This run uses the ASAP7 PDK with modified .lib files. The gates' delay, capacitance and power values were changed, so the results differ from those of the original ASAP7. The other PDK files (.lef, .gds, wire RC) are unchanged.

File: config.mk
export PLATFORM = asap7
export DESIGN_NAME = csa_seq_mul
export DESIGN_NICKNAME = d
export VERILOG_FILES = /design/src/rtl/mul_pkg.sv /design/src/rtl/csa3t2.sv /design/src/rtl/csa_seq_mul.sv
export SDC_FILE = /design/constraint.sdc
export NUM_CORES = 1
export LEC_CHECK = 0
export ABC_AREA = 1
export BC_NLDM_LIB_FILES = /design/modified/asap7sc7p5t_AO_RVT_FF_nldm_211120.lib /design/modified/asap7sc7p5t_INVBUF_RVT_FF_nldm_220122.lib /design/modified/asap7sc7p5t_OA_RVT_FF_nldm_211120.lib /design/modified/asap7sc7p5t_SIMPLE_RVT_FF_nldm_211120.lib /design/modified/asap7sc7p5t_SEQ_RVT_FF_nldm_220123.lib
export BUFFER_PORTS_ARGS = -buffer_cell BUFx2_ASAP7_75t_R
export CAP_MARGIN = 10
export CORE_UTILIZATION = 35
export CORNER = BC
export DETAILED_ROUTE_END_ITERATION = 6
export HOLD_SLACK_MARGIN = 10.0
export MAX_ROUTING_LAYER = M5
export PLACE_DENSITY_LB_ADDON = 0.25
export SLEW_MARGIN = 5
export SYNTH_ARGS = -nofsm -noshare
export SYNTH_HDL_FRONTEND = slang
export SYNTH_HIERARCHICAL = 1
export SYNTH_MINIMUM_KEEP_SIZE = 0
export SYNTH_SLANG_ARGS = --single-unit
File: constraint.sdc
# times in ps, capacitances in fF
create_clock -name clk -period 265 [get_ports clk]
set_input_delay 39.75 -clock clk [delete_from_list [all_inputs] [get_ports clk]]
set_output_delay 39.75 -clock clk [all_outputs]
set_load 2 [all_outputs]
File: src/rtl/mul_pkg.sv
// rtl/mul_pkg.sv - shared types and constants for the sequential carry-save multiplier
package mul_pkg;

  // Default operand width of the multiplier backend.
  localparam int MUL_WIDTH = 32;

  // Controller states.
  typedef enum logic [1:0] {
    IDLE    = 2'd0,
    MUL     = 2'd1,
    RESOLVE = 2'd2,
    DONE    = 2'd3
  } state_e;

  // Bit-counter width for a given operand width (at least one bit).
  function automatic int cnt_width(input int w);
    return (w > 1) ? $clog2(w) : 1;
  endfunction

endpackage

File: src/rtl/csa3t2.sv
// rtl/csa3t2.sv - 3:2 carry-save adder, one full adder per bit
module csa3t2 #(
  parameter int WIDTH = 64
) (
  input  logic [WIDTH-1:0] in_a,
  input  logic [WIDTH-1:0] in_b,
  input  logic [WIDTH-1:0] in_c,
  output logic [WIDTH-1:0] out,
  output logic [WIDTH-1:0] cout
);

  // Bitwise sum and majority; cout[i] carries weight 2^(i+1).
  always_comb begin
    out  = in_a ^ in_b ^ in_c;
    cout = (in_a & in_b) | (in_a & in_c) | (in_b & in_c);
  end

endmodule

File: src/rtl/csa_seq_mul.sv
// rtl/csa_seq_mul.sv - iterative shift-add multiplier with redundant accumulator
module csa_seq_mul
  import mul_pkg::*;
#(
  parameter int WIDTH = MUL_WIDTH
) (
  input  logic                 clk,
  input  logic                 rst,
  input  logic                 in_valid,
  output logic                 in_ready,
  input  logic [WIDTH-1:0]     in_a,
  input  logic [WIDTH-1:0]     in_b,
  input  logic                 in_a_signed,
  input  logic                 in_b_signed,
  output logic                 out_valid,
  input  logic                 out_ready,
  output logic [2*WIDTH-1:0]   out_prod
);

  localparam int PW = 2 * WIDTH;
  localparam int CW = cnt_width(WIDTH);
  localparam logic [CW-1:0] CNT_LAST = CW'(WIDTH - 1);

  state_e          state_q, state_d;
  logic [WIDTH-1:0] mag_a_q, mag_a_d;
  logic [WIDTH-1:0] mag_b_q, mag_b_d;
  logic             neg_q, neg_d;
  logic [PW-1:0]    acc_sum_q, acc_sum_d;
  logic [PW-1:0]    acc_carry_q, acc_carry_d;
  logic [CW-1:0]    cnt_q, cnt_d;
  logic [PW-1:0]    prod_q, prod_d;

  logic [PW-1:0]    pp;
  logic [PW-1:0]    carry_sh;
  logic [PW-1:0]    csa_sum;
  logic [PW-1:0]    csa_cout;
  logic [PW-1:0]    p_sum;
  logic             a_neg;
  logic             b_neg;

  // Partial product for the current multiplier bit and the re-weighted carry vector.
  always_comb begin
    carry_sh = acc_carry_q << 1;
    pp       = mag_b_q[cnt_q] ? ({{WIDTH{1'b0}}, mag_a_q} << cnt_q) : '0;
    p_sum    = acc_sum_q + carry_sh;
  end

  csa3t2 #(
    .WIDTH (PW)
  ) u_csa (
    .in_a (acc_sum_q),
    .in_b (carry_sh),
    .in_c (pp),
    .out  (csa_sum),
    .cout (csa_cout)
  );

  // Next-state logic: operand capture, per-bit compression, final resolve and handshake.
  always_comb begin
    state_d     = state_q;
    mag_a_d     = mag_a_q;
    mag_b_d     = mag_b_q;
    neg_d       = neg_q;
    acc_sum_d   = acc_sum_q;
    acc_carry_d = acc_carry_q;
    cnt_d       = cnt_q;
    prod_d      = prod_q;
    a_neg       = in_a_signed && in_a[WIDTH-1];
    b_neg       = in_b_signed && in_b[WIDTH-1];
    in_ready    = (state_q == IDLE);
    out_valid   = (state_q == DONE);

    unique case (state_q)
      IDLE: begin
        if (in_valid) begin
          // Magnitude of the most negative value wraps to itself, which is correct unsigned.
          mag_a_d     = a_neg ? (~in_a + 1'b1) : in_a;
          mag_b_d     = b_neg ? (~in_b + 1'b1) : in_b;
          neg_d       = a_neg ^ b_neg;
          acc_sum_d   = '0;
          acc_carry_d = '0;
          cnt_d       = '0;
          state_d     = MUL;
        end
      end
      MUL: begin
        acc_sum_d   = csa_sum;
        acc_carry_d = csa_cout;
        cnt_d       = cnt_q + 1'b1;
        if (cnt_q == CNT_LAST) begin
          state_d = RESOLVE;
        end
      end
      RESOLVE: begin
        prod_d  = neg_q ? (~p_sum + 1'b1) : p_sum;
        state_d = DONE;
      end
      DONE: begin
        if (out_ready) begin
          state_d = IDLE;
        end
      end
      default: state_d = IDLE;
    endcase
  end

  // State and datapath registers with synchronous reset.
  always_ff @(posedge clk) begin
    if (rst) begin
      state_q     <= IDLE;
      mag_a_q     <= '0;
      mag_b_q     <= '0;
      neg_q       <= 1'b0;
      acc_sum_q   <= '0;
      acc_carry_q <= '0;
      cnt_q       <= '0;
      prod_q      <= '0;
    end else begin
      state_q     <= state_d;
      mag_a_q     <= mag_a_d;
      mag_b_q     <= mag_b_d;
      neg_q       <= neg_d;
      acc_sum_q   <= acc_sum_d;
      acc_carry_q <= acc_carry_d;
      cnt_q       <= cnt_d;
      prod_q      <= prod_d;
    end
  end

  assign out_prod = prod_q;

endmodule

File: asap7_excerpts/config.mk
# From asap7/config.mk (excerpt)
# A value set with ?= is a default, which the design's own settings replace.
export DONT_USE_CELLS          = *x1p*_ASAP7* *xp*_ASAP7*
export DONT_USE_CELLS          += SDF* ICG*
export IO_PLACER_H             ?= M4
export IO_PLACER_V             ?= M5
export PLACE_DENSITY ?= 0.60
export MIN_ROUTING_LAYER       ?= M2
export MIN_CLK_ROUTING_LAYER   ?= M4
export MAX_ROUTING_LAYER       ?= M7
File: asap7_excerpts/tech.lef
# From asap7/lef/asap7_tech_1x_201209.lef (excerpt)
LAYER M2
  TYPE ROUTING ;
  DIRECTION HORIZONTAL ;
  WIDTH 0.018 ;
  PITCH 0.045 0.036 ;
END M2
LAYER M3
  TYPE ROUTING ;
  DIRECTION VERTICAL ;
  PITCH 0.036 ;
  WIDTH 0.018 ;
END M3
LAYER M4
  TYPE ROUTING ;
  DIRECTION HORIZONTAL ;
  PITCH 0.048 ;
  WIDTH 0.024 ;
END M4
LAYER M5
  TYPE ROUTING ;
  DIRECTION VERTICAL ;
  PITCH 0.048 ;
  WIDTH 0.024 ;
END M5
LAYER M6
  TYPE ROUTING ;
  DIRECTION HORIZONTAL ;
  PITCH 0.064 ;
  WIDTH 0.032 ;
END M6
LAYER M7
  TYPE ROUTING ;
  DIRECTION VERTICAL ;
  PITCH 0.064 ;
  WIDTH 0.032 ;
  TYPE ROUTING ;
  DIRECTION VERTICAL ;
END M7
# From asap7/lef/asap7sc7p5t_28_R_1x_220121a.lef (excerpt)
SITE asap7sc7p5t
  CLASS CORE ;
  SIZE 0.054 BY 0.270 ;
END asap7sc7p5t
File: asap7_excerpts/setRC.tcl
# From asap7/setRC.tcl (excerpt)
# Resistance in kohm and capacitance in fF, per um of wire. Final timing uses extracted values instead.
set_layer_rc -layer M2 -resistance 4.62311E-02 -capacitance 1.84542E-01
set_layer_rc -layer M3 -resistance 3.63251E-02 -capacitance 1.53955E-01
set_layer_rc -layer M4 -resistance 2.03083E-02 -capacitance 1.89434E-01
set_layer_rc -layer M5 -resistance 1.93005E-02 -capacitance 1.71593E-01
set_layer_rc -layer M6 -resistance 1.18619E-02 -capacitance 1.76146E-01
set_layer_rc -layer M7 -resistance 1.25311E-02 -capacitance 1.47030E-01
set_wire_rc -signal -resistance 3.23151E-02 -capacitance 1.73323E-01
set_wire_rc -clock -resistance 5.13971E-02 -capacitance 1.44549E-01
File: asap7_excerpts/modified/cells.lib
/* modified .lib (not the original values) */
/* An excerpt, not the whole library; the values are the modified ones that the flow read. It holds,
   for a selection of cell families, the type with the most instances after synthesis of the first
   run. Some cells of the worst setup path after layout of the first run are included. Some of that
   path's arcs have their delay table, with only the index points near the path's slews and loads.
   Of an arc's conditions, only those that set its delay on the path are kept. The other tables are
   samples, cut to their first index points. Units and nominal conditions, the same in each file,
   are given once. Other cells, attributes and tables are omitted. */
/* /design/modified/asap7sc7p5t_AO_RVT_FF_nldm_211120.lib (modified) */
library (asap7sc7p5t_AO_RVT_FF_nldm_211120) {
  delay_model : table_lookup;
  capacitive_load_unit (1,ff);
  leakage_power_unit : "1pW";
  time_unit : "1ps";
  voltage_unit : "1V";
  input_threshold_pct_fall : 50;
  input_threshold_pct_rise : 50;
  nom_voltage : 0.77;
  output_threshold_pct_fall : 50;
  output_threshold_pct_rise : 50;
  slew_lower_threshold_pct_fall : 10;
  slew_lower_threshold_pct_rise : 10;
  slew_upper_threshold_pct_fall : 90;
  slew_upper_threshold_pct_rise : 90;
  lu_table_template (delay_template_7x7_x1) {
    variable_1 : input_net_transition;
    variable_2 : total_output_net_capacitance;
  }
  cell (AO21x1_ASAP7_75t_R) {
    area : 0.08748;
    leakage_power () {
      value : 127.123;
    }
    pin (Y) {
      direction : output;
      function : "(A1 * A2) + (B)";
      max_capacitance : 46.08;
    }
    pin (A1) {
      direction : input;
      capacitance : 0.545607;
      rise_capacitance : 0.545607;
      fall_capacitance : 0.538205;
    }
    pin (A2) {
      direction : input;
      capacitance : 0.558072;
      rise_capacitance : 0.558072;
      fall_capacitance : 0.557921;
    }
    pin (B) {
      direction : input;
      capacitance : 0.558327;
      rise_capacitance : 0.5516;
      fall_capacitance : 0.558327;
    }
  }
  cell (AO32x1_ASAP7_75t_R) {
    area : 0.11664;
    pin (Y) {
      direction : output;
      function : "(A1 * A2 * A3) + (B1 * B2)";
      max_capacitance : 46.08;
      timing () {
        related_pin : "A3";
        timing_sense : positive_unate;
        timing_type : combinational;
        when : "(A1 * A2 * !B1 * !B2)";
        cell_rise (delay_template_7x7_x1) {
          index_1 ("5, 10, 20");
          index_2 ("0.72, 1.44, 2.88");
          values ( \
            "15.0581, 17.2806, 21.1183", \
            "15.6969, 17.9227, 21.7662", \
            "16.7849, 19.0081, 22.8597" \
          );
        }
      }
    }
    pin (A1) {
      direction : input;
      capacitance : 0.489221;
      rise_capacitance : 0.484909;
      fall_capacitance : 0.489221;
    }
    pin (A2) {
      direction : input;
      capacitance : 0.413369;
      rise_capacitance : 0.413369;
      fall_capacitance : 0.410421;
    }
    pin (A3) {
      direction : input;
      capacitance : 0.455354;
      rise_capacitance : 0.455354;
      fall_capacitance : 0.452172;
    }
    pin (B1) {
      direction : input;
      capacitance : 0.4276;
      rise_capacitance : 0.42694;
      fall_capacitance : 0.4276;
    }
    pin (B2) {
      direction : input;
      capacitance : 0.389918;
      rise_capacitance : 0.389918;
      fall_capacitance : 0.3854;
    }
  }
}
/* /design/modified/asap7sc7p5t_INVBUF_RVT_FF_nldm_220122.lib (modified) */
library (asap7sc7p5t_INVBUF_RVT_FF_nldm_211120) {
  lu_table_template (delay_template_7x7_x1) {
    variable_1 : input_net_transition;
    variable_2 : total_output_net_capacitance;
  }
  cell (BUFx12f_ASAP7_75t_R) {
    area : 0.26244;
    pin (Y) {
      direction : output;
      function : "A";
      max_capacitance : 368.64;
      timing () {
        related_pin : "A";
        timing_sense : positive_unate;
        timing_type : combinational;
        cell_fall (delay_template_7x7_x1) {
          index_1 ("5, 10");
          index_2 ("11.52, 23.04");
          values ( \
            "13.299, 16.0678", \
            "14.8228, 17.6127" \
          );
        }
      }
    }
    pin (A) {
      direction : input;
      capacitance : 3.33024;
      rise_capacitance : 3.33024;
      fall_capacitance : 3.32404;
    }
  }
  cell (BUFx2_ASAP7_75t_R) {
    area : 0.0729;
    leakage_power () {
      value : 114.812;
    }
    pin (Y) {
      direction : output;
      function : "A";
      max_capacitance : 92.16;
    }
    pin (A) {
      direction : input;
      capacitance : 0.738614;
      rise_capacitance : 0.738614;
      fall_capacitance : 0.738184;
    }
  }
  cell (INVx1_ASAP7_75t_R) {
    area : 0.04374;
    leakage_power () {
      value : 39.1394;
    }
    pin (Y) {
      direction : output;
      function : "!A";
      max_capacitance : 46.08;
    }
    pin (A) {
      direction : input;
      capacitance : 0.895668;
      rise_capacitance : 0.895618;
      fall_capacitance : 0.895668;
    }
  }
  cell (INVx2_ASAP7_75t_R) {
    area : 0.05832;
    pin (Y) {
      direction : output;
      function : "!A";
      max_capacitance : 92.16;
      timing () {
        related_pin : "A";
        timing_sense : negative_unate;
        timing_type : combinational;
        cell_rise (delay_template_7x7_x1) {
          index_1 ("20, 40");
          index_2 ("1.44, 2.88, 5.76");
          values ( \
            "8.50672, 11.6008, 16.3141", \
            "11.3073, 15.3996, 21.7949" \
          );
        }
      }
    }
    pin (A) {
      direction : input;
      capacitance : 1.72979;
      rise_capacitance : 1.72853;
      fall_capacitance : 1.72979;
    }
  }
}
/* /design/modified/asap7sc7p5t_OA_RVT_FF_nldm_211120.lib (modified) */
library (asap7sc7p5t_OA_RVT_FF_nldm_211120) {
  lu_table_template (delay_template_7x7_x1) {
    variable_1 : input_net_transition;
    variable_2 : total_output_net_capacitance;
  }
  cell (OA21x2_ASAP7_75t_R) {
    area : 0.10206;
    pin (Y) {
      direction : output;
      function : "(A1 * B) + (A2 * B)";
      max_capacitance : 92.16;
      timing () {
        related_pin : "A1";
        timing_sense : positive_unate;
        timing_type : combinational;
        cell_rise (delay_template_7x7_x1) {
          index_1 ("10, 20");
          index_2 ("2.88, 5.76");
          values ( \
            "12.8755, 15.716", \
            "14.6959, 17.5306" \
          );
        }
      }
    }
    pin (A1) {
      direction : input;
      capacitance : 0.661642;
      rise_capacitance : 0.652828;
      fall_capacitance : 0.661642;
    }
    pin (A2) {
      direction : input;
      capacitance : 0.693884;
      rise_capacitance : 0.693884;
      fall_capacitance : 0.69381;
    }
    pin (B) {
      direction : input;
      capacitance : 0.680863;
      rise_capacitance : 0.680863;
      fall_capacitance : 0.6733;
    }
  }
  cell (OAI21x1_ASAP7_75t_R) {
    area : 0.11664;
    leakage_power () {
      value : 160.256;
    }
    pin (Y) {
      direction : output;
      function : "(!A1 * !A2) + (!B)";
      max_capacitance : 46.08;
    }
    pin (A1) {
      direction : input;
      capacitance : 1.32595;
      rise_capacitance : 1.32595;
      fall_capacitance : 1.31066;
    }
    pin (A2) {
      direction : input;
      capacitance : 1.15444;
      rise_capacitance : 1.15304;
      fall_capacitance : 1.15444;
    }
    pin (B) {
      direction : input;
      capacitance : 1.47541;
      rise_capacitance : 1.47475;
      fall_capacitance : 1.47541;
    }
  }
}
/* /design/modified/asap7sc7p5t_SIMPLE_RVT_FF_nldm_211120.lib (modified) */
library (asap7sc7p5t_SIMPLE_RVT_FF_nldm_250407) {
  lu_table_template (delay_template_7x7) {
    variable_1 : input_net_transition;
    variable_2 : total_output_net_capacitance;
  }
  power_lut_template (power_template_7x7) {
    variable_1 : input_transition_time;
    variable_2 : total_output_net_capacitance;
  }
  cell (AND2x2_ASAP7_75t_R) {
    area : 0.08748;
    cell_leakage_power : 181.865;
    leakage_power () {
      value : 181.865;
    }
    pin (Y) {
      direction : output;
      function : "(A * B)";
      max_capacitance : 92.16;
      timing () {
        related_pin : "A";
        timing_sense : positive_unate;
        timing_type : combinational;
        cell_rise (delay_template_7x7) {
          index_1 ("10, 20, 40");
          index_2 ("1.44, 2.88");
          values ( \
            "13.6053, 15.7871", \
            "15.1246, 17.318", \
            "17.3097, 19.5464" \
          );
        }
      }
    }
    pin (A) {
      direction : input;
      capacitance : 0.531595;
      rise_capacitance : 0.531595;
      fall_capacitance : 0.520982;
    }
    pin (B) {
      direction : input;
      capacitance : 0.54239;
      rise_capacitance : 0.541571;
      fall_capacitance : 0.54239;
    }
  }
  cell (FAx1_ASAP7_75t_R) {
    area : 0.20412;
    cell_leakage_power : 319.946;
    leakage_power () {
      value : 319.946;
    }
    pin (CON) {
      direction : output;
      function : "(!A * !B) + (!A * !CI) + (!B * !CI)";
      max_capacitance : 46.08;
    }
    pin (SN) {
      direction : output;
      function : "(A * B * !CI) + (A * !B * CI) + (!A * B * CI) + (!A * !B * !CI)";
      max_capacitance : 46.08;
      timing () {
        related_pin : "A";
        timing_sense : non_unate;
        timing_type : combinational;
        cell_fall (delay_template_7x7) {
          index_1 ("10, 20");
          index_2 ("1.44, 2.88");
          values ( \
            "34.3336, 50.853", \
            "36.5415, 53.1178" \
          );
        }
      }
    }
    pin (A) {
      direction : input;
      capacitance : 2.3702;
      rise_capacitance : 2.3702;
      fall_capacitance : 2.36802;
    }
    pin (B) {
      direction : input;
      capacitance : 2.6007;
      rise_capacitance : 2.5969;
      fall_capacitance : 2.6007;
    }
    pin (CI) {
      direction : input;
      capacitance : 1.9155;
      rise_capacitance : 1.91289;
      fall_capacitance : 1.9155;
    }
  }
  cell (NAND2x1_ASAP7_75t_R) {
    area : 0.08748;
    cell_leakage_power : 147.506;
    leakage_power () {
      value : 147.506;
    }
    pin (Y) {
      direction : output;
      function : "(!A) + (!B)";
      max_capacitance : 46.08;
      timing () {
        related_pin : "A";
        timing_sense : negative_unate;
        timing_type : combinational;
        cell_rise (delay_template_7x7) {
          index_1 ("5, 10");
          index_2 ("0.72, 1.44");
          values ( \
            "5.35091, 6.73247", \
            "6.48185, 7.87166" \
          );
        }
      }
      internal_power () {
        related_pin : "B";
        rise_power (power_template_7x7) {
          index_1 ("5, 10");
          index_2 ("0.72, 1.44, 2.88");
          values ( \
            "0.246042, 0.269004, 0.290013", \
            "0.224405, 0.244327, 0.267498" \
          );
        }
      }
    }
    pin (A) {
      direction : input;
      capacitance : 1.01424;
      rise_capacitance : 1.01424;
      fall_capacitance : 0.982591;
    }
    pin (B) {
      direction : input;
      capacitance : 1.01572;
      rise_capacitance : 1.0142;
      fall_capacitance : 1.01572;
    }
  }
  cell (NOR2x1_ASAP7_75t_R) {
    area : 0.08748;
    cell_leakage_power : 74.7728;
    leakage_power () {
      value : 74.7728;
    }
    pin (Y) {
      direction : output;
      function : "(!A * !B)";
      max_capacitance : 46.08;
      internal_power () {
        related_pin : "B";
        rise_power (power_template_7x7) {
          index_1 ("5, 10, 20");
          index_2 ("0.72, 1.44, 2.88");
          values ( \
            "0.646882, 0.661832, 0.673855", \
            "0.630261, 0.642659, 0.658997", \
            "0.627324, 0.633615, 0.644034" \
          );
        }
      }
    }
    pin (A) {
      direction : input;
      capacitance : 1.40538;
      rise_capacitance : 1.35805;
      fall_capacitance : 1.40538;
    }
    pin (B) {
      direction : input;
      capacitance : 1.42441;
      rise_capacitance : 1.42441;
      fall_capacitance : 1.42188;
    }
  }
  cell (NOR2x2_ASAP7_75t_R) {
    area : 0.1458;
    pin (Y) {
      direction : output;
      function : "(!A * !B)";
      max_capacitance : 92.16;
      timing () {
        related_pin : "A";
        timing_sense : negative_unate;
        timing_type : combinational;
        cell_rise (delay_template_7x7) {
          index_1 ("40, 80");
          index_2 ("2.88, 5.76, 11.52");
          values ( \
            "9.63607, 12.9567, 18.6218", \
            "11.9099, 16.1216, 23.0298" \
          );
        }
      }
    }
    pin (A) {
      direction : input;
      capacitance : 2.71972;
      rise_capacitance : 2.63003;
      fall_capacitance : 2.71972;
    }
    pin (B) {
      direction : input;
      capacitance : 2.87229;
      rise_capacitance : 2.87229;
      fall_capacitance : 2.86684;
    }
  }
  cell (OR4x1_ASAP7_75t_R) {
    area : 0.10206;
    cell_leakage_power : 131.117;
    leakage_power () {
      value : 131.117;
    }
    pin (Y) {
      direction : output;
      function : "(A) + (B) + (C) + (D)";
      max_capacitance : 46.08;
      timing () {
        related_pin : "A";
        timing_sense : positive_unate;
        timing_type : combinational;
        cell_rise (delay_template_7x7) {
          index_1 ("5, 10");
          index_2 ("0.72, 1.44");
          values ( \
            "8.55874, 10.3259", \
            "9.78163, 11.5509" \
          );
        }
      }
    }
    pin (A) {
      direction : input;
      capacitance : 0.643791;
      rise_capacitance : 0.643791;
      fall_capacitance : 0.642272;
    }
    pin (B) {
      direction : input;
      capacitance : 0.601372;
      rise_capacitance : 0.590101;
      fall_capacitance : 0.601372;
    }
    pin (C) {
      direction : input;
      capacitance : 0.600087;
      rise_capacitance : 0.587673;
      fall_capacitance : 0.600087;
    }
    pin (D) {
      direction : input;
      capacitance : 0.617834;
      rise_capacitance : 0.604337;
      fall_capacitance : 0.617834;
    }
  }
  cell (TIELOx1_ASAP7_75t_R) {
    area : 0.04374;
    cell_leakage_power : 2.20918;
    leakage_power () {
      value : 2.20918;
    }
    pin (L) {
      direction : output;
      function : "0";
    }
  }
  cell (XOR2x2_ASAP7_75t_R) {
    area : 0.16038;
    cell_leakage_power : 184.532;
    leakage_power () {
      value : 184.532;
    }
    pin (Y) {
      direction : output;
      function : "(A * !B) + (!A * B)";
      max_capacitance : 92.16;
      timing () {
        related_pin : "A";
        timing_sense : non_unate;
        timing_type : combinational;
        cell_rise (delay_template_7x7) {
          index_1 ("5, 10");
          index_2 ("1.44, 2.88, 5.76");
          values ( \
            "21.8279, 24.2709, 28.4294", \
            "23.2145, 25.6613, 29.8191" \
          );
        }
      }
    }
    pin (A) {
      direction : input;
      capacitance : 1.00578;
      rise_capacitance : 0.927906;
      fall_capacitance : 1.00578;
    }
    pin (B) {
      direction : input;
      capacitance : 1.09256;
      rise_capacitance : 1.09256;
      fall_capacitance : 1.08595;
    }
  }
}
/* /design/modified/asap7sc7p5t_SEQ_RVT_FF_nldm_220123.lib (modified) */
library (asap7sc7p5t_SEQ_RVT_FF_nldm_220123) {
  lu_table_template (delay_template_7x7) {
    variable_1 : input_net_transition;
    variable_2 : total_output_net_capacitance;
  }
  power_lut_template (passive_power_template_7x1) {
    variable_1 : input_transition_time;
  }
  cell (DFFHQNx1_ASAP7_75t_R) {
    area : 0.2916;
    leakage_power () {
      value : 236.596;
    }
    pin (QN) {
      direction : output;
      function : "IQN";
      max_capacitance : 46.08;
    }
    pin (CLK) {
      direction : input;
      capacitance : 0.51157;
      rise_capacitance : 0.5071;
      fall_capacitance : 0.51157;
      internal_power () {
        when : "(!D * !QN)";
        fall_power (passive_power_template_7x1) {
          index_1 ("5, 10, 20");
          values ( \
            "0.678842, 0.673363, 0.668486" \
          );
        }
      }
    }
    pin (D) {
      direction : input;
      capacitance : 0.608923;
      rise_capacitance : 0.608923;
      fall_capacitance : 0.606871;
    }
    ff (IQN,IQNN) {
      clocked_on : "CLK";
      next_state : "!D";
    }
  }
  cell (DFFHQNx2_ASAP7_75t_R) {
    area : 0.30618;
    pin (QN) {
      direction : output;
      function : "IQN";
      max_capacitance : 92.16;
      timing () {
        related_pin : "CLK";
        timing_sense : non_unate;
        timing_type : rising_edge;
        cell_fall (delay_template_7x7) {
          index_1 ("10, 20");
          index_2 ("5.76, 11.52, 23.04");
          values ( \
            "29.1543, 34.637, 43.4946", \
            "30.6846, 36.1677, 45.0257" \
          );
        }
      }
    }
    pin (CLK) {
      direction : input;
      capacitance : 0.51152;
      rise_capacitance : 0.507067;
      fall_capacitance : 0.51152;
    }
    pin (D) {
      direction : input;
      capacitance : 0.609122;
      rise_capacitance : 0.609122;
      fall_capacitance : 0.607043;
    }
    ff (IQN,IQNN) {
      clocked_on : "CLK";
      next_state : "!D";
    }
  }
}
Results with the modified .lib:
# After elaboration in Yosys (flattened, before gate mapping)
# Index checks and enable logic that the tools add are counted.
[classes]
n_bitwise = 11
n_reduce_logical = 7
mux = 15
addsub = 5
eq_ne = 7
n_shift = 1
order_cmp = 1
[op_table]
columns = ["operator", "count"]
rows = [
  ["$mux W64", 3],
  ["$and A63 B63 Y63", 3],
  ["$pmux W64 S2", 1],
  ["$xor A64 B64 Y64", 2],
  ["$or A63 B63 Y63", 2],
  ["$pmux W63 S2", 1],
  ["$add A32 B1 Y32 const B", 2],
  ["$add A64 B1 Y64 const B", 1],
  ["$add A64 B64 Y64", 1],
  ["$mux W32", 2],
  ["$not A32 Y32", 2],
  ["$not A64 Y64", 1],
  ["$shl A32 B5 Y64", 1],
  ["$pmux W5 S2", 1],
  ["$pmux W2 S4", 1],
  ["$lt A5 B6 Y1 const B", 1],
  ["$mux W2", 3],
  ["$add A5 B1 Y5 const B", 1],
  ["$bmux W1 S5", 1],
  ["$eq A5 B5 Y1 const B", 1],
  ["$mux W5", 1],
  ["$eq A2 B2 Y1 const B", 2],
  ["$ne A2 B2 Y1 const B", 2],
  ["$reduce_and A2 Y1", 2],
  ["8 further kinds", 9],
]
[word_totals]
regBits = 263
inputBits = 70
output_inout_bits = 66
word_cells = 55

# Logic depth before layout (Yosys ltp)
# Gate-level depths: netlist of the first run.
[depth]
ltp_word = 7
mapped_depth = 22
ltp_nobuf = 22

# By module
# Netlist of the first run, hierarchy kept.
[by_module_without_submodules]
columns = ["module", "seq_area_each_um2", "instances", "cells_each", "area_per_inst_um2"]
rows = [
  ["csa_seq_mul", 76.691, 1, 3528, 388.280],
  ["csa3t2", 0.000, 1, 192, 20.529],
]

# Worst setup path after synthesis of the first run
# No wires, ideal clock.
[synth_timing]
path_kind = "register to register"
from = "reg cnt_q[0]"
to = "reg acc_sum_q[33]"
setup_slack_ps = -22.7
setup_time_ps = 8.4
n_path_buf = 2
t_required_ps = 256.6
t_arrival_ps = 279.4
synth_period_minus_slack_ps = 287.7
path_stages_with_launch = 17
cell_sequence = "DFFHQNx1 -> BUFx2 -> INVx1 -> NOR2x1 -> INVx1 -> OA21x2 -> OA21x2 -> AOI221x1 -> OA21x2 -> INVx1 -> NAND2x1 -> BUFx2 -> OA211x2 -> FAx1 -> INVx2 -> AO32x1 -> AND2x2"
[synth_between]
elab_chain_len = 5
elab_cells_between_ends = 6
classes_between = "shift (1); mux (4); bitwise (1)"
[synth_lines]
columns = ["element", "line_no", "rtl"]
rows = [
  ["from (decl)", "csa_seq_mul.sv:30", "logic [CW-1:0] cnt_q, cnt_d;"],
  ["from (signal assigned)", "csa_seq_mul.sv:125", "cnt_q <= cnt_d;"],
  ["$bmux W1 S5", "csa_seq_mul.sv:44", "pp = mag_b_q[cnt_q] ? ({{WIDTH{1'b0}}, mag_a_q} << cnt_q) : '0;"],
  ["$mux W1 (implied by the code)", "csa_seq_mul.sv:44", ""],
  ["$mux W64 (*)", "csa_seq_mul.sv:44", ""],
  ["named net pp[33]", "csa_seq_mul.sv:33", "logic [PW-1:0] pp;"],
  ["$xor A64 B64 Y64 (*)", "csa3t2.sv:14", "out = in_a ^ in_b ^ in_c;"],
  ["named net csa_sum[33]", "csa_seq_mul.sv:35", "logic [PW-1:0] csa_sum;"],
  ["$pmux W64 S2 (*)", "csa_seq_mul.sv:73", "unique case (state_q)"],
  ["to (signal assigned)", "csa_seq_mul.sv:123", "acc_sum_q <= acc_sum_d;"],
  ["to (decl)", "csa_seq_mul.sv:28", "logic [PW-1:0] acc_sum_q, acc_sum_d;"],
]
# The timed path passes the listed nets; every way through them passes the cells marked *. The select of a mux whose other input is x is not followed.
# A chain may end at the register's enable or synchronous reset.

# Worst setup path after layout of the first run
[layout_timing]
from = "reg cnt_q[0]"
to = "reg acc_sum_q[3]"
# The elaborated chain is that of the path after synthesis.

# The excerpt's cells in the synthesized netlist of the first run
[synth_cell_usage]
columns = ["lib_cell", "count", "total_area_um2"]
rows = [
  ["NAND2x1", 572, 50.039],
  ["NOR2x1", 453, 39.628],
  ["INVx1", 420, 18.371],
  ["OAI21x1", 302, 35.225],
  ["DFFHQNx1", 263, 76.691],
  ["AND2x2", 217, 18.983],
  ["AO21x1", 204, 17.846],
  ["OA21x2", 190, 19.391],
  ["BUFx2", 148, 10.789],
  ["INVx2", 137, 7.990],
  ["AO32x1", 128, 14.930],
  ["XOR2x2", 109, 17.481],
  ["FAx1", 65, 13.268],
  ["OR4x1", 12, 1.225],
  ["NOR2x2", 10, 1.458],
  ["TIELOx1", 1, 0.044],
  ["types not in the excerpt (27)", 489, 65.450],
  ["all cells", 3720, 408.809],
]

# Cell delays on the worst setup path of the routed design of the first run
# With extracted wires. A load is pins plus wire; the timer also models wire resistance, so a delay can differ from the table's value at that load.
[layout_path_start]
path_kind = "register to register"
launch_clock_arrival_ps = 69.1
[layout_path_arcs]
columns = ["lib_cell", "pins", "edges", "wire_delay_in_ps", "input_slew_ps", "fanout", "output_load_fF", "cell_delay_ps"]
rows = [
  ["DFFHQNx2", "CLK->QN", "rise->fall", 0.0, 15.0, 3, 6.05, 30.0],
  ["BUFx6f", "A->Y", "fall->fall", 0.3, 16.9, 9, 11.17, 17.7],
  ["BUFx6f", "A->Y", "fall->fall", 1.6, 14.4, 4, 2.58, 13.8],
  ["AO21x1", "A2->Y", "fall->fall", 0.2, 5.5, 1, 0.65, 11.8],
  ["AO21x1", "B->Y", "fall->fall", 0.0, 5.9, 1, 1.28, 14.8],
  ["OA221x2", "C->Y", "fall->fall", 0.1, 8.7, 1, 1.03, 11.7],
  ["AOI221x1", "B2->Y", "fall->rise", 0.1, 5.8, 1, 0.69, 8.8],
  ["OA21x2", "A1->Y", "rise->rise", 0.0, 16.1, 2, 4.80, 15.4],
  ["INVx4", "A->Y", "rise->fall", 1.0, 13.3, 3, 6.92, 9.2],
  ["BUFx6f", "A->Y", "fall->fall", 0.4, 12.9, 1, 3.39, 13.7],
  ["BUFx12f", "A->Y", "fall->fall", 0.3, 6.2, 7, 23.03, 11.7],
  ["NOR2x2", "A->Y", "fall->rise", 13.4, 44.1, 1, 3.96, 10.5],
  ["FAx1", "A->SN", "rise->fall", 1.7, 15.4, 1, 1.77, 39.1],
  ["INVx2", "A->Y", "fall->rise", 0.1, 35.7, 1, 0.50, 8.2],
  ["AO32x1", "A3->Y", "rise->rise", 0.0, 9.5, 1, 0.65, 15.4],
  ["AND2x2", "A->Y", "rise->rise", 0.0, 11.4, 1, 0.69, 12.7],
]
[layout_capture]
t_arrival_ps = 333.0
t_required_ps = 326.1
setup_slack_ps = -6.9

Results with the modified .lib:
==> results of run 1 <==
## how the worst max path moves through the flow
stage,endpoint
2_1_floorplan,out_prod[32]$_SDFFE_PP0P_
3_3_place_gp,acc_sum_q[28]$_SDFFE_PP0P_
3_5_place_dp,acc_sum_q[33]$_SDFFE_PP0P_
4_1_cts,acc_sum_q[33]$_SDFFE_PP0P_
5_1_grt,out_prod[47]$_SDFFE_PP0P_
6_report,acc_sum_q[3]$_SDFFE_PP0P_
## stage by stage
stage	power [mW]	util (%)	std cells	hold WS, ps	worst slack (ps)
floorplan	2.48	-	3720	27.7	-5.19
global placement	2.71	37.5	4208	29.4	-2.97
detailed placement	2.72	37.5	4208	29.2	-3.76
CTS	3.81	39.2	4420	10.2	-3.15
global route	3.96	39.6	4434	13.3	-14.6
finish	3.83	39.6	4434	17.1	-6.88
## worst max-delay path, cell delays in order, from the launching register on
cell and delay (ps):
DFFHQNx2 30, BUFx6f 18, BUFx6f 14, AO21x1 12, AO21x1 15, OA221x2 12
AOI221x1 9, OA21x2 15, INVx4 9, BUFx6f 14, BUFx12f 12, NOR2x2 11
FAx1 39, INVx2 8, AO32x1 15, AND2x2 13
## cell type report
cell class,instances,area [um^2],share of cell area (%)
inverters,562,27.2,5.90
tie cells,2,0.0875,0.0190
repair buffers,527,43.8,9.52
clock buffers,19,5.25,1.14
flip-flops and latches,263,76.7,16.7
multi-input cells,2738,297,64.6
clock inverters,7,0.875,0.190
well taps,316,9.21,2.00
## power groups by stage
stage	Sequential [mW]	Combinational [mW]	Clock [mW]
floorplan	1.52	0.962	0
global placement	1.53	1.19	0
detailed placement	1.53	1.19	0
CTS	1.48	1.27	1.07
global route	1.48	1.38	1.11
finish	1.48	1.31	1.04
## flip-flops by register name (all words and copies together) (netlist names)
| name | cells |
|---|---|
| cnt_q | 5 |
| state_q | 2 |
| mag_b_q | 32 |
| out_prod | 64 |
| neg_q | 1 |
| acc_carry_q | 63 |
| mag_a_q | 32 |
| acc_sum_q | 64 |
## per-layer routing
| metal | track usage (%) | routed length [um] | up-vias | share of wire (%) |
|---|---|---|---|---|
| M7 | - | 0 | - | 0 |
| M6 | - | 0 | 0 | 0 |
| M5 | 0.842 | 128 | 0 | 1.3 |
| M4 | 1.49 | 603 | 73 | 6.1 |
| M3 | 18.2 | 4800 | 1082 | 48 |
| M2 | 23.2 | 4410 | 17200 | 44 |
| M1 | - | - | 12600 | - |
## what timing repair did
item	CTS	global route
endpoints found under the setup margin	47	91
cloned	4	2
endpoints found under the hold margin	66	0
hold buffers	177	0
setup buffers	5	13
gates resized for setup	34	66
pin swaps	18	56
==> flow_summary.toml, run 1 <==
[floorplanning]
die_width_um = 36.2
initial_core_util_pct = 35.2
dieArea_mm2 = 0.00131
fp.coreArea_mm2 = 0.00116
row_count = 126
die_y_um = 36.2
io-pin-count = 136

[timing]
fin_worst_skew_ps = 10.2
setup_ws_ps = -6.88
tns_ps = -90.0
worst_pin_slew_ps = 245
rsz0062_at_grt = "yes"
fin_crit_ps = 272
hold_violations = 0
finalCritPeriodShare_pct = 103
maxSlewViolCount = 0
fmax_mhz = 3680
setup_violations = 39
slew_headroom_pct = 23.5

[power]
swShare_pct = 36.6
share_seq_of_total_power_pct = 38.6
p_per_area_mw_per_mm2 = 8330
p_clk_share_pct = 27.2
switching_power_mw = 1.40
combPwrFrac_pct = 34.3
power_leakage_nw = 529
p_int_mw = 2.43
ir_worst_vdd_mv = 4.66

[yosys]
yosysWarnings = 33
synth_cells = 3719
avgSynthCellArea_um2 = 0.110
netlist_area_um2 = 409

[placed_design]
place_hpwl_um = 8170
numPortBuffers = 135
place_congestion = 0.703
dpl_cell_area_um2 = 435

[detailed_routing]
drt_first_pass_iters = 6
vias = 31000
drt-initial-drc-count = 558
drc = 0
totalWireLength_um = 9940
viasPerCell = 6.98
ant_nets = 0
wl_per_cell_um = 2.24

[worst_setup_path]
crit_path_end_kind = "register"
critPathLaunchType = "register"
cp-startpoint = "cnt_q[0]$_SDFFE_PP0P_"
crit_fanout = 9
rr_endpoint = "acc_sum_q[3]$_SDFFE_PP0P_"
required_ps = 326
arrival_ps = 333
rr_startpoint = "cnt_q[0]$_SDFFE_PP0P_"
worst-setup-path-type = "register to register"
r2r_cells = 15
rrSetupSlack_ps = -7

[global_route]
grt_max_degree = 129
grt_pass1_wl_um = 15300
grt_pass1_vias = 28100
track_usage_pct = 11.8
grt-ovfl-total = 0

[worst_hold_path]
min_to = "mag_b_q[11]$_SDFFE_PP0P_"
worst_hold_path.num_cells = 6
hold_path.class = "input pin to register"
min_from = "in_b[10]"

[final_layout]
final_cell_mix = "NAND2x1, NOR2x1, INVx1"
final_area_um2 = 460
num-nets-final = 4244
antenna_cells = 0
fillers = 6094
areaGrowthSynthToFinish_pct = 12.6
layout-drive-gt1-share_pct = 35.1
mostFrequentLayoutCell = "NAND2x1"

[cts]
cts_made_buffers = 15
clkSinkCount = 263
root_buffer = "BUFx8"
path_clk_slew_ps = 17
cts-htree-levels = 1
cts.path.max_buffers = 3
cts_tree = "done"
worstSkewPairLatency_ps = 72

[outcome]
status = "complete, but fails checks"
violations = "negative setup slack"

[flow_run]
max_cap_violations = 0
Note: power is estimated with default switching activity, not from simulation.
==> inputs of run 2 (changes only) <==
- CAP_MARGIN: 10 -> not set
- CTS_BUF_LIST: not set -> BUFx16f_ASAP7_75t_R
- RECOVER_POWER: not set -> 25
Results with the modified .lib:
==> flow_summary.toml, run 2 (synthesized netlist as in run 1, its figures left out) <==
[timing]
maxSlewViolCount = 0
worst_pin_slew_ps = 238
rsz0062_at_grt = "yes"
fin_crit_ps = 272
hold_violations = 0
fin_worst_skew_ps = 8.15
setup_violations = 42
slew_headroom_pct = 25.5
setup_ws_ps = -6.70
fmax_mhz = 3680
finalCritPeriodShare_pct = 103

[power]
power_leakage_nw = 527
swShare_pct = 36.5
switching_power_mw = 1.41
total_power_mw = 3.87
combPwrFrac_pct = 33.9
p_int_mw = 2.46
p_clk_share_pct = 27.9
share_seq_of_total_power_pct = 38.3
ir_worst_vdd_mv = 4.61
p_per_area_mw_per_mm2 = 8450

[placed_design]
place_hpwl_um = 8170
place_congestion = 0.703
place_ws_ps = -3.76
numPortBuffers = 135

[final_layout]
antenna_cells = 0
num-nets-final = 4203
fillers = 6080
utilization_pct = 39.4
areaGrowthSynthToFinish_pct = 12.0
layout-drive-gt1-share_pct = 34.2
seqCellArea_um2 = 76.7
mostFrequentLayoutCell = "NAND2x1"
multi_input_area_um2 = 297
final_cell_mix = "NAND2x1, NOR2x1, INVx1"

[detailed_routing]
viasPerCell = 6.98
drt-initial-drc-count = 576
wl_per_cell_um = 2.26
ant_nets = 0
drc = 0
wl_m2_um = 4400
vias = 30700
m4_length_um = 602
wl_m3_um = 4780
drt_first_pass_iters = 6
totalWireLength_um = 9920

[cts]
cts-htree-levels = 1
cts.path.max_buffers = 3
clkSinkCount = 263
root_buffer = "BUFx16f"
cts_made_buffers = 15
cts_tree = "done"
worstSkewPairLatency_ps = 63
path_clk_slew_ps = 16

[floorplanning]
die_width_um = 36.2
fp.coreArea_mm2 = 0.00116
io-pin-count = 136
initial_core_util_pct = 35.2
die_y_um = 36.2
dieArea_mm2 = 0.00131
row_count = 126

[worst_setup_path]
crit_fanout = 6
required_ps = 317
critPathLaunchType = "register"
arrival_ps = 323
crit_path_end_kind = "register"
worst-setup-path-type = "register to register"

[outcome]
violations = "negative setup slack"
status = "complete, but fails checks"

[global_route]
grt-ovfl-total = 0
track_usage_pct = 11.8
grt_max_degree = 129
grt_pass1_wl_um = 15300
grt_pass1_vias = 27900

[flow_run]
max_cap_violations = 0

[worst_hold_path]
hold_path.class = "input pin to register"
run 2: final timing paths:
path / start / end / slack [ps] / depth (start not counted)
min: in_b[22] / mag_b_q[22]$_SDFFE_PP0P_ / 22 / 4
max reg2reg: cnt_q[0]$_SDFFE_PP0P_ / acc_sum_q[26]$_SDFFE_PP0P_ / -7 / 16
min reg2reg: mag_b_q[28]$_SDFFE_PP0P_ / mag_b_q[28]$_SDFFE_PP0P_ / 29 / 2
max: cnt_q[0]$_SDFFE_PP0P_ / acc_sum_q[26]$_SDFFE_PP0P_ / -7 / 16
run 2: through the flow:
| stage | std cells | setup TNS [ps] | hold slack [ps] | cell area, um^2 |
|---|---|---|---|---|
| after CTS | 4378 | -57.7 | 10.4 | 454 |
| after detailed placement | 4208 | -46.6 | 29.2 | 435 |
| after global routing | 4393 | -786 | 16.2 | 458 |
| after global placement | 4208 | -11.7 | 29.4 | 435 |
| final | 4393 | -97.3 | 21.7 | 458 |
| after floorplan | 3720 | -12.7 | 27.7 | 409 |
run 2: cell type report:
cell class              instances  share of cell area, %
clock buffers                  17                   1.19
clock inverters                 9                  0.217
inverters                     562                   5.93
multi-input cells            2738                   64.8
flip-flops and latches        263                   16.8
well taps                     316                   2.01
tie cells                       2                 0.0191
repair buffers                486                   9.05
run 2: repair_timing:
action / in CTS / in global routing
resized for setup: 56 / 47
hold buffers: 132 / 0
setup endpoints to repair: 56 / 97
cloned: 7 / 0
setup buffers: 5 / 16
endpoints found under the hold margin: 65 / 0
pin swaps: 26 / 47
run 2: power groups by stage:
| stage | registers [mW] | logic (mW) | clock network (mW) |
|---|---|---|---|
| after floorplan | 1.52 | 0.962 | 0 |
| after CTS | 1.48 | 1.26 | 1.10 |
| after global placement | 1.53 | 1.19 | 0 |
| final | 1.48 | 1.31 | 1.08 |
| after detailed placement | 1.53 | 1.19 | 0 |
| after global routing | 1.48 | 1.37 | 1.14 |
run 2: routing by layer:
| layer | global-route usage, % | part of all wire (%) | vias to the layer above |
|---|---|---|---|
| M4 | 1.49 | 6.1 | 72 |
| M1 | - | - | 12600 |
| M7 | - | 0 | - |
| M2 | 23.2 | 44 | 16900 |
| M5 | 0.836 | 1.3 | 0 |
| M3 | 18.2 | 48 | 1124 |
| M6 | - | 0 | 0 |
run 2: worst max-delay path, cell delays in order (launching register included):
cell	delay, ps
DFFHQNx2	29
INVx4	10
BUFx6f	16
BUFx6f	14
AND2x4	11
AO21x1	14
AO21x1	17
AND2x2	15
AOI21x1	9
BUFx3	15
OAI21x1	9
NAND2x1	8
OA211x2	16
FAx1	39
INVx2	9
AO32x1	15
AND2x2	13
==> inputs of run 3 (changes only) <==
--- a/config.mk
+++ b/config.mk
@@ -7,5 +7,3 @@
 export LEC_CHECK = 0
-export ABC_AREA = 1
 export BC_NLDM_LIB_FILES = /design/modified/asap7sc7p5t_AO_RVT_FF_nldm_211120.lib /design/modified/asap7sc7p5t_INVBUF_RVT_FF_nldm_220122.lib /design/modified/asap7sc7p5t_OA_RVT_FF_nldm_211120.lib /design/modified/asap7sc7p5t_SIMPLE_RVT_FF_nldm_211120.lib /design/modified/asap7sc7p5t_SEQ_RVT_FF_nldm_220123.lib
-export BUFFER_PORTS_ARGS = -buffer_cell BUFx2_ASAP7_75t_R
 export CORE_UTILIZATION = 35
@@ -14,2 +12,3 @@
 export DETAILED_ROUTE_END_ITERATION = 6
+export DONT_BUFFER_PORTS = 1
 export HOLD_SLACK_MARGIN = 10.0
==> constraint.sdc (replaced) <==
# times in ps, capacitances in fF
create_clock -name clk -period 265 [get_ports clk]
set_input_delay 0 -clock clk [delete_from_list [all_inputs] [get_ports clk]]
set_output_delay 0 -clock clk [all_outputs]
set_load 2 [all_outputs]
Results with the modified .lib:
==> flow_summary.toml, run 3 <==
[yosys]
avgSynthCellArea_um2 = 0.114
netlist_area_um2 = 375
yosysWarnings = 33
synth_cells = 3299

[worst_setup_path]
rr_endpoint = "out_prod[37]$_SDFFE_PP0P_"
cp_common_cell = "AND5x2"
crit_family = "simple AND/OR/NAND/NOR gates"
critPathSlowestCell = "AND4x2"
slowest_delay_ps = 29
crit_fanout = 5
required_ps = 318
crit_path_end_kind = "register"
worst-setup-path-type = "register to register"
cp_num_cells = 15
critPathLaunchType = "register"
crit_chain = "OR2x2 -> FAx1 -> XNOR2x2 -> XNOR2x2 -> NOR3x1 -> AND4x1 -> AND5x2 -> AND5x2 -> AND5x2 -> AND4x2 -> BUFx6f -> AND3x4 -> AO21x1 -> XOR2x2 -> OA211x2"
crit_buf_inv = 1
r2r_cells = 15
rrSetupSlack_ps = -66
arrival_ps = 384
rr_startpoint = "acc_carry_q[0]$_SDFFE_PP0P_"

[final_layout]
final_cells = 4465
antenna_cells = 0
mostFrequentLayoutCell = "BUFx3"
num-nets-final = 4291
areaGrowthSynthToFinish_pct = 25.3
layout-drive-gt1-share_pct = 55.8
utilization_pct = 44.3
final_cell_mix = "BUFx3, BUFx2, AO21x1"

[placed_design]
numPortBuffers = 0
place_inst = 3982
place_hpwl_um = 7970
place_ws_ps = -77.2
place_congestion = 0.654

[global_route]
grt_max_degree = 44
grt-ovfl-total = 0
grt_pass1_vias = 28300
grt_pass1_wl_um = 15100
track_usage_pct = 12.7

[floorplanning]
fp.coreArea_mm2 = 0.00106
io-pin-count = 136
initial_core_util_pct = 35.4
dieArea_mm2 = 0.00121
row_count = 120
die_width_um = 34.7
die_y_um = 34.7

[worst_hold_path]
min_from = "in_b[25]"
worst_hold_path.num_cells = 8
min_to = "mag_b_q[31]$_SDFFE_PP0P_"
hold_path.class = "input pin to register"

[detailed_routing]
viasPerCell = 7.07
drt_first_pass_iters = 4
ant_nets = 0
drc = 0
vias = 31600
totalWireLength_um = 10100
wl_per_cell_um = 2.26
drt-initial-drc-count = 613

[power]
ir_worst_vdd_mv = 10.3
p_per_area_mw_per_mm2 = 7890
power_leakage_nw = 618

[timing]
fin_crit_ps = 331
setup_ws_ps = -66.3
finalCritPeriodShare_pct = 125
fmax_mhz = 3020
worst_pin_slew_ps = 166
hold_violations = 0
setup_violations = 58
fin_worst_skew_ps = 9.14
slew_headroom_pct = 48.0
maxSlewViolCount = 0
rsz0062_at_grt = "yes"

[cts]
root_buffer = "BUFx16f"
path_clk_slew_ps = 15
cts.path.max_buffers = 3
worstSkewPairLatency_ps = 63
cts_tree = "done"
cts_made_buffers = 15
clkSinkCount = 263
cts-htree-levels = 1

[outcome]
status = "complete, but fails checks"
violations = "negative setup slack"

[flow_run]
max_cap_violations = 0
-- run 3: repair_timing --
action / in CTS / in global routing
hold endpoints to repair: 134 / 2
pin swaps: 70 / 95
hold buffers: 418 / 6
gates cloned: 5 / 6
endpoints found under the setup margin: 82 / 94
setup buffers: 8 / 20
gates resized for setup: 38 / 95
-- run 3: worst reg2reg max path, stage delays in order, from the launching register on --
cell      delay, ps
DFFHQNx2         24
OR2x2            16
FAx1             21
XNOR2x2          24
XNOR2x2          26
NOR3x1            9
AND4x1           24
AND5x2           24
AND5x2           22
AND5x2           24
AND4x2           29
BUFx6f           17
AND3x4           18
AO21x1           12
XOR2x2           22
OA211x2          12
-- run 3: worst max path at each step --
stage                                 from                   endpoint  slack (ps)
2_1_floorplan  acc_carry_q[0]$_SDFFE_PP0P_  out_prod[37]$_SDFFE_PP0P_         -81
3_3_place_gp   acc_carry_q[0]$_SDFFE_PP0P_  out_prod[63]$_SDFFE_PP0P_         -74
3_5_place_dp   acc_carry_q[0]$_SDFFE_PP0P_  out_prod[63]$_SDFFE_PP0P_         -77
4_1_cts        acc_carry_q[0]$_SDFFE_PP0P_  out_prod[37]$_SDFFE_PP0P_         -67
5_1_grt        acc_carry_q[0]$_SDFFE_PP0P_  out_prod[37]$_SDFFE_PP0P_         -71
6_report       acc_carry_q[0]$_SDFFE_PP0P_  out_prod[37]$_SDFFE_PP0P_         -66
-- run 3: report_power, final --
part	switching (mW)	internal (mW)	total (mW)
Combinational	0.601	0.615	1.22
Clock	0.602	0.415	1.02
Sequential	0.0324	1.44	1.47
Total	1.24	2.47	3.70
-- run 3: cell type report --
type / instances / area (um^2)
inverters: 405 / 19.7
clock buffers: 16 / 5.13
repair buffers: 1029 / 88.0
flip-flops and latches: 263 / 76.7
clock inverters: 9 / 0.685
multi-input cells: 2440 / 270
tie cells: 2 / 0.0875
fillers: 5429 / 589
well taps: 301 / 8.78
-- run 3: metal layers --
| metal | wire, um | track usage [%] | share of wire, % |
|---|---|---|---|
| M2 | 4410 | 24.9 | 44 |
| M3 | 4870 | 19.9 | 48 |
| M4 | 634 | 1.15 | 6.3 |
| M5 | 169 | 1.05 | 1.7 |
| M6 | 0 | - | 0 |
| M7 | 0 | - | 0 |
-- run 3: per-stage QoR --
stage	area [um^2]	total power [mW]	hold slack [ps]	setup TNS, ps
6_report	469	3.70	12.4	-2555
5_1_grt	469	3.81	10.3	-2984
4_1_cts	463	3.66	10.1	-2502
3_5_place_dp	424	2.48	8.15	-3037
3_3_place_gp	424	2.48	8.08	-2867
2_1_floorplan	377	2.31	7.82	-2859
